## src/rtl/uart_tx_pkg.sv

```systemverilog
// uart_tx_pkg: shared UART state encoding and default frame parameters
package uart_tx_pkg;
  typedef enum logic [1:0] {
    IDLE  = 2'd0,
    START = 2'd1,
    DATA  = 2'd2,
    STOP  = 2'd3
  } uart_state_e;
  localparam int DEF_DATA_BITS = 8;
  localparam int DEF_CLKS_PER_BIT = 16;
endpackage

```

## src/rtl/uart_tx_baud_counter.sv

```systemverilog
// baud_counter: bit-period timer, pulses tick on the last cycle of each bit
module baud_counter import uart_tx_pkg::*; #(
  parameter int CLKS_PER_BIT = DEF_CLKS_PER_BIT
) (
  input  logic clock,
  input  logic reset,
  input  logic enable,
  output logic tick
);
  localparam int W = $clog2(CLKS_PER_BIT);
  logic [W-1:0] cnt_q;
  assign tick = enable && cnt_q == W'(CLKS_PER_BIT - 1);
  always_ff @(posedge clock) begin
    if (reset || !enable || tick) cnt_q <= '0;
    else cnt_q <= cnt_q + W'(1);
  end
endmodule

```

## src/rtl/uart_tx.sv

```systemverilog
// uart_tx: valid/ready byte in, 8N1-style asynchronous frame out on tx
module uart_tx import uart_tx_pkg::*; #(
  parameter int DATA_BITS = DEF_DATA_BITS,
  parameter int CLKS_PER_BIT = DEF_CLKS_PER_BIT
) (
  input  logic                 clock,
  input  logic                 reset,
  input  logic [DATA_BITS-1:0] data,
  input  logic                 valid,
  output logic                 ready,
  output logic                 busy,
  output logic                 tx
);
  localparam int BW = $clog2(DATA_BITS + 1);
  uart_state_e state_q, state_d;
  logic [DATA_BITS-1:0] shift_q, shift_d;
  logic [BW-1:0] bit_q, bit_d;
  logic tx_q, tx_d, ready_q, ready_d, busy_q, busy_d;
  logic tick;
  baud_counter #(.CLKS_PER_BIT(CLKS_PER_BIT)) u_baud (
    .clock (clock),
    .reset (reset),
    .enable(state_q != IDLE),
    .tick  (tick)
  );
  always_comb begin
    state_d = state_q;
    shift_d = shift_q;
    bit_d   = bit_q;
    tx_d    = tx_q;
    ready_d = ready_q;
    busy_d  = busy_q;
    case (state_q)
      IDLE: begin
        tx_d    = 1'b1;
        ready_d = 1'b1;
        busy_d  = 1'b0;
        if (valid) begin
          state_d = START;
          shift_d = data;
          tx_d    = 1'b0;
          ready_d = 1'b0;
          busy_d  = 1'b1;
        end
      end
      START: if (tick) begin
        state_d = DATA;
        bit_d   = '0;
        tx_d    = shift_q[0];
      end
      // tx is registered, so it is loaded with the next bit on the boundary edge
      DATA: if (tick) begin
        shift_d = shift_q >> 1;
        bit_d   = bit_q + BW'(1);
        state_d = bit_q == BW'(DATA_BITS - 1) ? STOP : DATA;
        tx_d    = bit_q == BW'(DATA_BITS - 1) ? 1'b1 : shift_q[1];
      end
      STOP: if (tick) begin
        state_d = IDLE;
        tx_d    = 1'b1;
        ready_d = 1'b1;
        busy_d  = 1'b0;
      end
      default: begin
        state_d = IDLE;
        tx_d    = 1'b1;
        ready_d = 1'b1;
        busy_d  = 1'b0;
      end
    endcase
  end
  always_ff @(posedge clock) begin
    if (reset) begin
      state_q <= IDLE;
      shift_q <= '0;
      bit_q   <= '0;
      tx_q    <= 1'b1;
      ready_q <= 1'b1;
      busy_q  <= 1'b0;
    end else begin
      state_q <= state_d;
      shift_q <= shift_d;
      bit_q   <= bit_d;
      tx_q    <= tx_d;
      ready_q <= ready_d;
      busy_q  <= busy_d;
    end
  end
  assign ready = ready_q;
  assign busy  = busy_q;
  assign tx    = tx_q;
endmodule
```

## config.mk

```make
export PLATFORM = ihp-sg13g2
export DESIGN_NAME = uart_tx
export DESIGN_NICKNAME = d
export VERILOG_FILES = /design/src/rtl/uart_tx_pkg.sv /design/src/rtl/uart_tx_baud_counter.sv /design/src/rtl/uart_tx.sv
export SDC_FILE = /design/constraint.sdc
export NUM_CORES = 1
export LEC_CHECK = 0
export BUFFER_PORTS_ARGS = -buffer_cell sg13g2_buf_2
export CAP_MARGIN = 10
export CELL_PAD_IN_SITES_DETAIL_PLACEMENT = 1
export CELL_PAD_IN_SITES_GLOBAL_PLACEMENT = 2
export CORE_ASPECT_RATIO = 0.9
export CORE_MARGIN = 25
export CORE_UTILIZATION = 41
export DETAILED_ROUTE_END_ITERATION = 10
export PLACE_DENSITY_LB_ADDON = 0.1
export SYNTH_ARGS = -nofsm -noshare
export SYNTH_HDL_FRONTEND = slang
export SYNTH_SLANG_ARGS = --single-unit
export TNS_END_PERCENT = 50
```

## constraint.sdc

```tcl
create_clock -name clock -period 2.95 [get_ports clock]
set_input_delay 0.4425 -clock clock [delete_from_list [all_inputs] [get_ports clock]]
set_output_delay 0.4425 -clock clock [all_outputs]
set_load 0.03 [all_outputs]
```

# Word-level counts from Yosys, hierarchy flattened
# Cells that the tools add are included.
# Widths: inputs -> output; s select.
# totals
register_bits	21
latch_bits	0
mem_bits_rw	0
romBits	0
input_bits	11
output_inout_bits	3
elab_cells	54
n_memories	0
# classes
addsub	2
n_mul	0
div_mod_pow	0
magnitude_cmp	0
eq_ne	9
shift	0
n_mux	22
n_bitwise	0
reduce_logical	14
# ops
operator	n
$mux 8	2
$pmux 8 s2	1
$reduce_and 3->1	3
$add 4x1->4 const B	2
$mux 1	8
$mux 2	4
$mux 4	2
$pmux 2 s4	1
$pmux 4 s2	1
$reduce_bool 2->1	4
$ne 2x1->1 const B	3
$eq 2x2->1 const B	2
$eq 4x3->1 const B	1
$eq 4x4->1 const B	1
$pmux 1 s2	2
$pmux 1 s4	1
$reduce_and 4->1	1
$eq 2x1->1 const B	1
$logic_not 2->1	1
$logic_or 1x1->1	2
$ne 2x2->1 const B	1
$reduce_and 2->1	1
$logic_and 1x1->1	1
$logic_not 1->1	1

# Longest topological paths before layout
# Gate-level depths: netlist (run 1).
# logic_depth
depth_word	4
depth_mapped	6
mapped_depth_nobuf	4

# Hierarchy
# Synthesis (run 1) repeated with hierarchy kept, for this count alone.
# hier_totals
cells_unflattened	130
area_unflattened_um2	2251.6
# by_module_without_submodules
mod	n_inst	cells_per_inst	area_per_inst_um2
uart_tx	1	113	1935.9
baud_counter	1	17	315.7

# Worst setup path before layout (run 1)
# Ideal clock, no wire load.
# synth_timing
kind	input to register
start	input valid
end	register shift_q[2]
setup_time_ns	0.122
t_arrival_ns	0.922
slack_ns	1.905
path_stages	5
path_buffers	1
path_cell_list	nor2b_1 a21oi_2 buf_4 or3_1 a21oi_1
# synth_via
elab_chain_len	2
# synth_rtl
element	line	rtl
start, declared	uart_tx.sv:9	input logic valid,
$ne 2x2->1 (no source line)	n/a	
$reduce_and 3->1 (no source line)	n/a	
end signal, assigned	uart_tx.sv:82	shift_q <= shift_d;
end, declared	uart_tx.sv:16	logic [DATA_BITS-1:0] shift_q, shift_d;
# No other way between the ends.
# A chain may end at the register's enable or synchronous reset.

# Final worst setup path (run 1)
# layout_timing
start	register u_baud.cnt_q[0]
end	register state_q[1]
# layout_via
elab_chain_len	4
word_cells_on_any_way	6
cone_classes	4 x eq/ne; 2 x reduce/logical
# layout_rtl
element	line	rtl
start, declared	uart_tx_baud_counter.sv:11	logic [W-1:0] cnt_q;
start signal, assigned	uart_tx_baud_counter.sv:15	else cnt_q <= cnt_q + W'(1);
$eq 4x4->1 *	uart_tx_baud_counter.sv:12	assign tick = enable && cnt_q == W'(CLKS_PER_BIT - 1);
$logic_and 1x1->1 *	uart_tx_baud_counter.sv:12	
$ne 2x1->1 (no source line)	n/a	
$reduce_and 4->1 (no source line) *	n/a	
end signal, assigned	uart_tx.sv:81	state_q <= state_d;
end, declared	uart_tx.sv:15	uart_state_e state_q, state_d;
# Every way passes the cells marked *; elsewhere a longest branch is shown, timed or not.

==> results of run 1 <==
==> where the power goes <==
| group | switching, mW | total [mW] | internal [mW] |
|---|---|---|---|
| combinational | 0.0250 | 0.0412 | 0.0163 |
| clock | 0.0689 | 0.135 | 0.0656 |
| sequential | 0.00525 | 0.400 | 0.395 |
==> final cells by class <==
| type | instances | area [µm²] |
|---|---|---|
| repair buffers | 24 | 197.8 |
| inverters | 7 | 38.10 |
| flip-flops and latches | 21 | 1029 |
| tie cells | 21 | 152.4 |
| clock inverters | 3 | 16.33 |
| fillers | 403 | 2763 |
| multi-input cells | 102 | 988.9 |
| clock buffers | 5 | 72.58 |
==> synth_stat cells (all sizes together), types with 2 or more instances <==
cell	n	share of area (%)
a21oi	23	9.6
dfrbpq	21	46
o21ai	17	6.9
buf	10	7.8
nor3	8	3.2
and2	7	2.8
inv	7	1.7
nor2	7	2.4
or3	7	4.0
nand2	6	1.9
nand2b	6	2.4
a22oi	3	1.5
nand3	3	1.2
nor4	3	1.5
a21o	2	1.1
nor2b	2	0.81
xnor2	2	1.3
xor2	2	1.3
==> per-layer routing <==
layer   track usage, %  vias to the layer above  wire, µm
Metal1               -                      569         -
Metal3           6.405                        8      1825
Metal5               0                        -         0
Metal4               0                        0        48
Metal2           9.219                      458      2137
==> worst min-delay path by stage <==
stage,depth (start not counted),start,slack (ps),end
after global routing,2,shift_q[3],320,shift_q[3]
after floorplan,2,shift_q[2],270,shift_q[2]
after global placement,2,shift_q[3],290,shift_q[3]
final,2,shift_q[3],310,shift_q[3]
after detailed placement,2,shift_q[3],290,shift_q[3]
after CTS,2,shift_q[3],310,shift_q[3]
==> kinds of logic after synthesis <==
| family | Yosys count | synth area share, % |
|---|---|---|
| other | 1 | 0.3244 |
| and+or+nand+nor | 53 | 22.55 |
| xor gates and xnor gates | 4 | 2.595 |
| buffers and inverters | 17 | 9.490 |
| DFF | 21 | 45.99 |
| AOI/OAI and AO/OA | 45 | 19.06 |
==> through the flow <==
stage               std cells  util [%]  setup slack [ps]
floorplan                 161         -              1905
global placement          175     45.76              1694
detailed placement        175     45.76              1655
CTS                       183     47.45              1663
global route              183     47.45              1552
finish                    183     47.45              1669
==> cells in the final DEF, fill, tap and decap left out <==
cell type / netlist / layout
a21o_1: 2 / 2
a21oi_1: 22 / 22
a21oi_2: 1 / 1
a22oi_1: 3 / 3
and2_1: 7 / 7
and4_2: 1 / 1
buf_1: 1 / 11
buf_2: 0 / 13
buf_4: 5 / 5
dfrbpq_1: 21 / 21
inv_1: 7 / 10
nand2_1: 6 / 6
nand2b_1: 6 / 6
nand3_1: 3 / 3
nand3b_1: 1 / 1
nand4_1: 1 / 1
nor2_1: 6 / 6
nor2_2: 1 / 1
nor2b_1: 2 / 2
nor3_1: 8 / 8
nor4_1: 3 / 3
o21ai_1: 17 / 17
or2_1: 1 / 1
or3_1: 7 / 7
tiehi: 1 / 21
xnor2_1: 2 / 2
xor2_1: 2 / 2
==> worst max-delay path: cells and delay by family, from the launching register on <==
kind | cells | cell delay, ps
XOR/XNOR | 1 | 150
flip-flops | 1 | 240
AND/OR/NAND/NOR | 3 | 780
==> sequential cells by signal, indices dropped and copies added (netlist names) <==
name / flops
bit_q: 4
busy: 1
ready: 1
shift_q: 8
state_q: 2
tx: 1
u_baud.cnt_q: 4
==> impl_metrics.ini, run 1 <==
[pwr]
finalPower_uw = 575.8
ir_drop_mv = 1.985
leakagePower_nw = 160.0
powerDensity_nw_per_um2 = 230.8

[sta]
clock.fmax_ghz = 0.7808
drv_slew = 0
finalHoldViolCount = 0
tightest_slew_ps = 447.1
skew_ps = 4.676
holdWs_ps = 306.7
min_period_ps = 1281
fin_crit_sh_pct = 43.41
finalSetupViolations = 0
fanout_violations = 0
fin_setup_tns_ps = 0
grt_setup_unrepaired = no
slew_headroom_pct = 82.17

[cells_and_area]
layout.nets = 193
drive_gt1_share_pct = 11.48
areaGrowthSynthToFinish_pct = 11.52
postLayoutCellArea_um2 = 2495
num_antenna_cells = 0

[clock_tree]
clock_latency_ps = 190
postCtsSetupBuffers = 0
clkSinkCount = 21
cts_resized = 0
htreeDepth = 2
clk_path_buf_depth = 2
cts_hold_buf = 0
cts_buffers = 5
cts-root-buf = buf_4
clk_pin_slew_worst_paths_ps = 50
tritoncts = done

[route]
viasPerCell = 5.656
via_count = 1035
ant_nets = 0
drtIter0Drc = 52
drt_wl_total_um = 4012
drc = 0
firstDrtPassIters = 4
wl_per_cell_um = 21.92

[global_routing]
grt_max_degree = 9
first_global_vias = 1055
grt-ovfl-total = 0
antenna_found_initial = 0
grt_usage_pct = 3.830
grt_pass1_wl_um = 6444

[synthesis]
yosysWarnings = 1
synth_top_flop_cell = dfrbpq_1
syn-instance-count = 141
synth-seq-cells = 21
synth_cell_types = 27
synth.avg_cell_area_um2 = 15.87
synth_area_um2 = 2237
ys_seq_area_share_pct = 45.99

[critical_path]
critPathKind = flip-flop to flip-flop
reg2reg_slack_ps = 1670
startpoint_type = flip-flop
reg2reg_depth = 4
crit_start = u_baud.cnt_q[0]
r2r_end = state_q[1]
cp_slowest_cell = nand4_1
timing.rr.start = u_baud.cnt_q[0]
path_max_fanout = 8
crit_chain = nand4_1, nor2_1, xnor2_1, nor2_1
cpMostUsedCell = nor2_1
cp-endpoint = state_q[1]
crit_path_max_incr_delay_ps = 410
required_ps = 3020
setup.worst_path.end_class = flip-flop
arrival_ps = 1350

[min_path]
hold_class = flip-flop to flip-flop

[floorplan]
ios = 14
dieArea_um2 = 15350
initial_core_util_pct = 42.55
nWellTaps = 0
die_width_um = 127.9
die_h_um = 120.1
placeableCoreArea_um2 = 5258
rows = 18

[place]
postPlaceCellArea_um2 = 2406
numPortBuffers = 13
gp_congestion = 0.4699
dp_hpwl_um = 3037

[outcome]
status = finished, final reports clean

[flow_run]
max-cap-violations = 0
No activity file was read; power rests on OpenSTA's default activity.
==> inputs of run 2 (changes only) <==
--- a/config.mk
+++ b/config.mk
@@ -11,7 +11,7 @@
 export CELL_PAD_IN_SITES_GLOBAL_PLACEMENT = 2
 export CORE_ASPECT_RATIO = 0.9
 export CORE_MARGIN = 25
-export CORE_UTILIZATION = 41
+export CORE_UTILIZATION = 38
 export DETAILED_ROUTE_END_ITERATION = 10
 export PLACE_DENSITY_LB_ADDON = 0.1
 export SYNTH_ARGS = -nofsm -noshare
==> constraint.sdc (replaced) <==
create_clock -name clock -period 1.3 [get_ports clock]
set_input_delay 0.195 -clock clock [delete_from_list [all_inputs] [get_ports clock]]
set_output_delay 0.195 -clock clock [all_outputs]
set_load 0.03 [all_outputs]
==> impl_metrics.ini, run 2 (synthesis results as in run 1) <==
[global_routing]
grt_pass1_wl_um = 6681
grt-ovfl-total = 0
grt_max_degree = 9
grt_usage_pct = 3.618
first_global_vias = 1107
antenna_found_initial = 0

[critical_path]
reg2reg_depth = 5
reg2reg_slack_ps = 140
startpoint_type = flip-flop
cp-endpoint = shift_q[1]
path_max_fanout = 8
setup.worst_path.end_class = flip-flop
crit_start = u_baud.cnt_q[0]
critPathKind = flip-flop to flip-flop
timing.rr.start = u_baud.cnt_q[0]
r2r_end = shift_q[1]
arrival_ps = 1220
required_ps = 1360

[clock_tree]
cts-root-buf = buf_4
htreeDepth = 2
clkSinkCount = 21
clk_path_buf_depth = 2
cts_buffers = 5
postCtsSetupBuffers = 0
clock_latency_ps = 190
tritoncts = done
cts_hold_buf = 0
cts_resized = 0
clk_pin_slew_worst_paths_ps = 50

[sta]
drv_slew = 0
tightest_slew_ps = 223.0
fin_setup_tns_ps = 0
fanout_violations = 0
clock.fmax_ghz = 0.8618
fin_crit_sh_pct = 89.26
slew_headroom_pct = 91.11
skew_ps = 4.666
finalHoldViolCount = 0
finalSetupViolations = 0
grt_setup_unrepaired = no
min_period_ps = 1160

[cells_and_area]
biggestRegsByFlops = shift_q: 8 flops, bit_q: 4 flops, u_baud.cnt_q: 4 flops
fillerInstances = 407
fin_util_pct = 46.01
largest_register_ffs = 8
layout_common_cells = 22 x a21oi_1, 21 x dfrbpq_1, 21 x tiehi
final_common_cell = a21oi_1
num_antenna_cells = 0
regMostFlops = shift_q
layout.nets = 195
areaGrowthSynthToFinish_pct = 12.17
drive_gt1_share_pct = 11.35

[route]
wl_metal4_um = 15
wl_metal2_um = 2170
via_count = 1059
wl_per_cell_um = 22.66
firstDrtPassIters = 3
drt_wl_total_um = 4192
drtIter0Drc = 50
drc = 0
viasPerCell = 5.724
ant_nets = 0
dr_wl_metal3_um = 2005

[flow_run]
max-cap-violations = 0

[outcome]
status = finished, final reports clean

[place]
numPortBuffers = 13
dp_hpwl_um = 3163
gp_congestion = 0.4668

[floorplan]
nWellTaps = 0
rows = 18
dieArea_um2 = 16070
initial_core_util_pct = 41.02
die_h_um = 122.8
die_width_um = 130.9
placeableCoreArea_um2 = 5454
ios = 14

[pwr]
ir_drop_mv = 3.431
leakagePower_nw = 173.3
powerDensity_nw_per_um2 = 519.6

[min_path]
hold_class = input port to flip-flop
## run 2: changes by cell type in the layout (fill, tap and decap cells not counted)
cell   change
buf_1      +2
## run 2: cell type report
cell class | instances | area [µm²] | area share [%]
clock inverter | 3 | 16.33 | 0.6508
tie | 21 | 152.4 | 6.074
timing repair buffer | 26 | 212.3 | 8.460
sequential | 21 | 1029 | 41.00
clock buffer | 5 | 72.58 | 2.892
multi-input combinational | 102 | 988.9 | 39.41
inverter | 7 | 38.10 | 1.518
## run 2: worst min-delay path by stage
stage / from / endpoint / slack [ps] / depth (start not counted)
floorplan: shift_q[2] / shift_q[2] / 270 / 2
global placement: shift_q[3] / shift_q[3] / 290 / 2
detailed placement: shift_q[2] / shift_q[2] / 290 / 2
CTS: reset / bit_q[1] / 180 / 2
global route: reset / bit_q[1] / 180 / 2
finish: reset / bit_q[1] / 180 / 2
## run 2: metal layers
metal,up-vias,share of wire (%),track usage (%)
Metal5,-,0,0
Metal4,0,0.36,0
Metal3,6,48,6.323
Metal2,484,52,8.343
Metal1,569,-,-
## run 2: report_power, final
| part | switching (mW) | internal, mW |
|---|---|---|
| sequential | 0.0131 | 0.896 |
| combinational | 0.0554 | 0.0369 |
| clock | 0.154 | 0.149 |
## run 2: worst max-delay path, cell delays in order (launching register included)
cell      delay (ps)
dfrbpq_1         240
and4_2           250
a21oi_2          130
buf_1            160
or3_1            170
a21oi_1           80
## run 2: per-stage QoR
| stage | instance area [µm²] | setup slack (ps) | cells | hold slack (ps) | total power, mW |
|---|---|---|---|---|---|
| finish | 2509 | 139.6 | 185 | 184.3 | 1.304 |
| global route | 2509 | 40.91 | 185 | 184.8 | 1.351 |
| CTS | 2509 | 127.0 | 185 | 182.8 | 1.313 |
| detailed placement | 2420 | 140.5 | 177 | 292.8 | 1.012 |
| global placement | 2420 | 212.6 | 177 | 291.2 | 1.010 |
| floorplan | 2382 | 355.2 | 161 | 274.3 | 0.9924 |
==> inputs of run 3 (changes only) <==
--- a/config.mk
+++ b/config.mk
@@ -6,14 +6,14 @@
 export NUM_CORES = 1
 export LEC_CHECK = 0
 export BUFFER_PORTS_ARGS = -buffer_cell sg13g2_buf_2
-export CAP_MARGIN = 10
 export CELL_PAD_IN_SITES_DETAIL_PLACEMENT = 1
 export CELL_PAD_IN_SITES_GLOBAL_PLACEMENT = 2
 export CORE_ASPECT_RATIO = 0.9
 export CORE_MARGIN = 25
 export CORE_UTILIZATION = 38
 export DETAILED_ROUTE_END_ITERATION = 10
-export PLACE_DENSITY_LB_ADDON = 0.1
+export PLACE_DENSITY = 0.81
+export REMOVE_ABC_BUFFERS = 1
 export SYNTH_ARGS = -nofsm -noshare
 export SYNTH_HDL_FRONTEND = slang
 export SYNTH_SLANG_ARGS = --single-unit
==> impl_metrics.ini, run 3 (synthesis results as in run 1) <==
[outcome]
status = finished, final reports clean

[sta]
slew_headroom_pct = 91.81
tightest_slew_ps = 205.5
clock.fmax_ghz = 0.8428
finalSetupViolations = 0
holdWs_ps = 172.0
fin_setup_tns_ps = 0
fin_crit_sh_pct = 91.27
fin_ws_ps = 113.5
skew_ps = 2.194
finalHoldViolCount = 0
fanout_violations = 0
grt_setup_unrepaired = no
drv_slew = 0
min_period_ps = 1186

[floorplan]
initial_core_util_pct = 41.02
dieArea_um2 = 16070
rows = 18
placeableCoreArea_um2 = 5454
die_h_um = 122.8
ios = 14
die_width_um = 130.9
nWellTaps = 0

[place]
numPortBuffers = 13
dp_hpwl_um = 3291
pre_cts_ws_ps = 139.9
gp_congestion = 0.4506
dpl.cell_count = 177

[pwr]
ir_drop_mv = 2.547
powerDensity_nw_per_um2 = 520.7
leakagePower_nw = 174.9

[critical_path]
path_max_fanout = 8
critPathKind = flip-flop to flip-flop
setup.worst_path.end_class = flip-flop
arrival_ps = 1250
startpoint_type = flip-flop
required_ps = 1370

[clock_tree]
clkSinkCount = 21
tritoncts = done
htreeDepth = 2
cts-root-buf = buf_4
clock_latency_ps = 190
clk_pin_slew_worst_paths_ps = 40
postCtsSetupBuffers = 0
cts_hold_buf = 0
cts_resized = 0
cts_buffers = 5
clk_path_buf_depth = 2

[min_path]
hold_class = input port to flip-flop

[global_routing]
grt-ovfl-total = 0
first_global_vias = 1131
grt_pass1_wl_um = 7027
grt_usage_pct = 3.813
grt_max_degree = 9
use_metal4_pct = 0
grt_util_metal3_pct = 6.215
antenna_found_initial = 0
top_usage_layer = Metal2
metal2_usage_pct = 9.368

[flow_run]
max-cap-violations = 0

[cells_and_area]
multiInputGateArea_um2 = 988.9
biggestRegsByFlops = shift_q: 8 flops, bit_q: 4 flops, u_baud.cnt_q: 4 flops
seqCellArea_um2 = 1029
regMostFlops = shift_q
largest_register_ffs = 8
areaGrowthSynthToFinish_pct = 12.17
layout_common_cells = 22 x a21oi_1, 21 x dfrbpq_1, 21 x tiehi
fillerInstances = 401
drive_gt1_share_pct = 11.35
final_common_cell = a21oi_1
num_antenna_cells = 0
layout.cells.non_filler = 185
layout.nets = 195

[route]
wl_metal2_um = 2223
dr_wl_metal3_um = 1957
drt_wl_total_um = 4288
wl_per_cell_um = 23.18
wl_metal4_um = 107
ant_nets = 0
via_count = 1091
firstDrtPassIters = 4
viasPerCell = 5.897
drtIter0Drc = 45
drc = 0
## run 3: cell counts in the layout (fill, tap and decap cells not counted)
Identical to the previous run, type by type.
## run 3: critical path: stages (launching register included)
cell and delay [ps]:
dfrbpq_1 240, and4_2 260, a21oi_2 140, buf_1 170, or3_1 180, a21oi_1 70
## run 3: per-layer routing
metal / part of all wire (%) / up-vias
Metal4: 2.5 / 0
Metal2: 52 / 497
Metal1: - / 572
Metal5: 0 / -
Metal3: 46 / 22
## run 3: power breakdown
part	switching (mW)	total, mW	internal (mW)
logic	0.0577	0.0946	0.0369
registers	0.0130	0.909	0.896
clock network	0.154	0.303	0.149
## run 3: area by class of cell
type / instances / share of cell area, %
clock buffers: 5 / 2.892
clock inverters: 3 / 0.6508
inverters: 7 / 1.518
multi-input cells: 102 / 39.41
flip-flops and latches: 21 / 41.00
tie cells: 21 / 6.074
repair buffers: 26 / 8.460
## run 3: per-stage QoR
step,utilization (%),total power [mW],instance area (µm²)
after detailed placement,44.38,1.013,2420
after floorplan,-,0.9702,2208
final,46.01,1.307,2509
after global placement,44.38,1.009,2420
after global routing,46.01,1.357,2509
after CTS,46.01,1.320,2509
## run 3: final timing paths
check	to	slack [ps]	cells past startpoint	from
min	shift_q[5]	170	2	reset
max reg2reg	shift_q[3]	110	5	u_baud.cnt_q[0]
min reg2reg	shift_q[5]	300	2	shift_q[5]
max	shift_q[3]	110	5	u_baud.cnt_q[0]
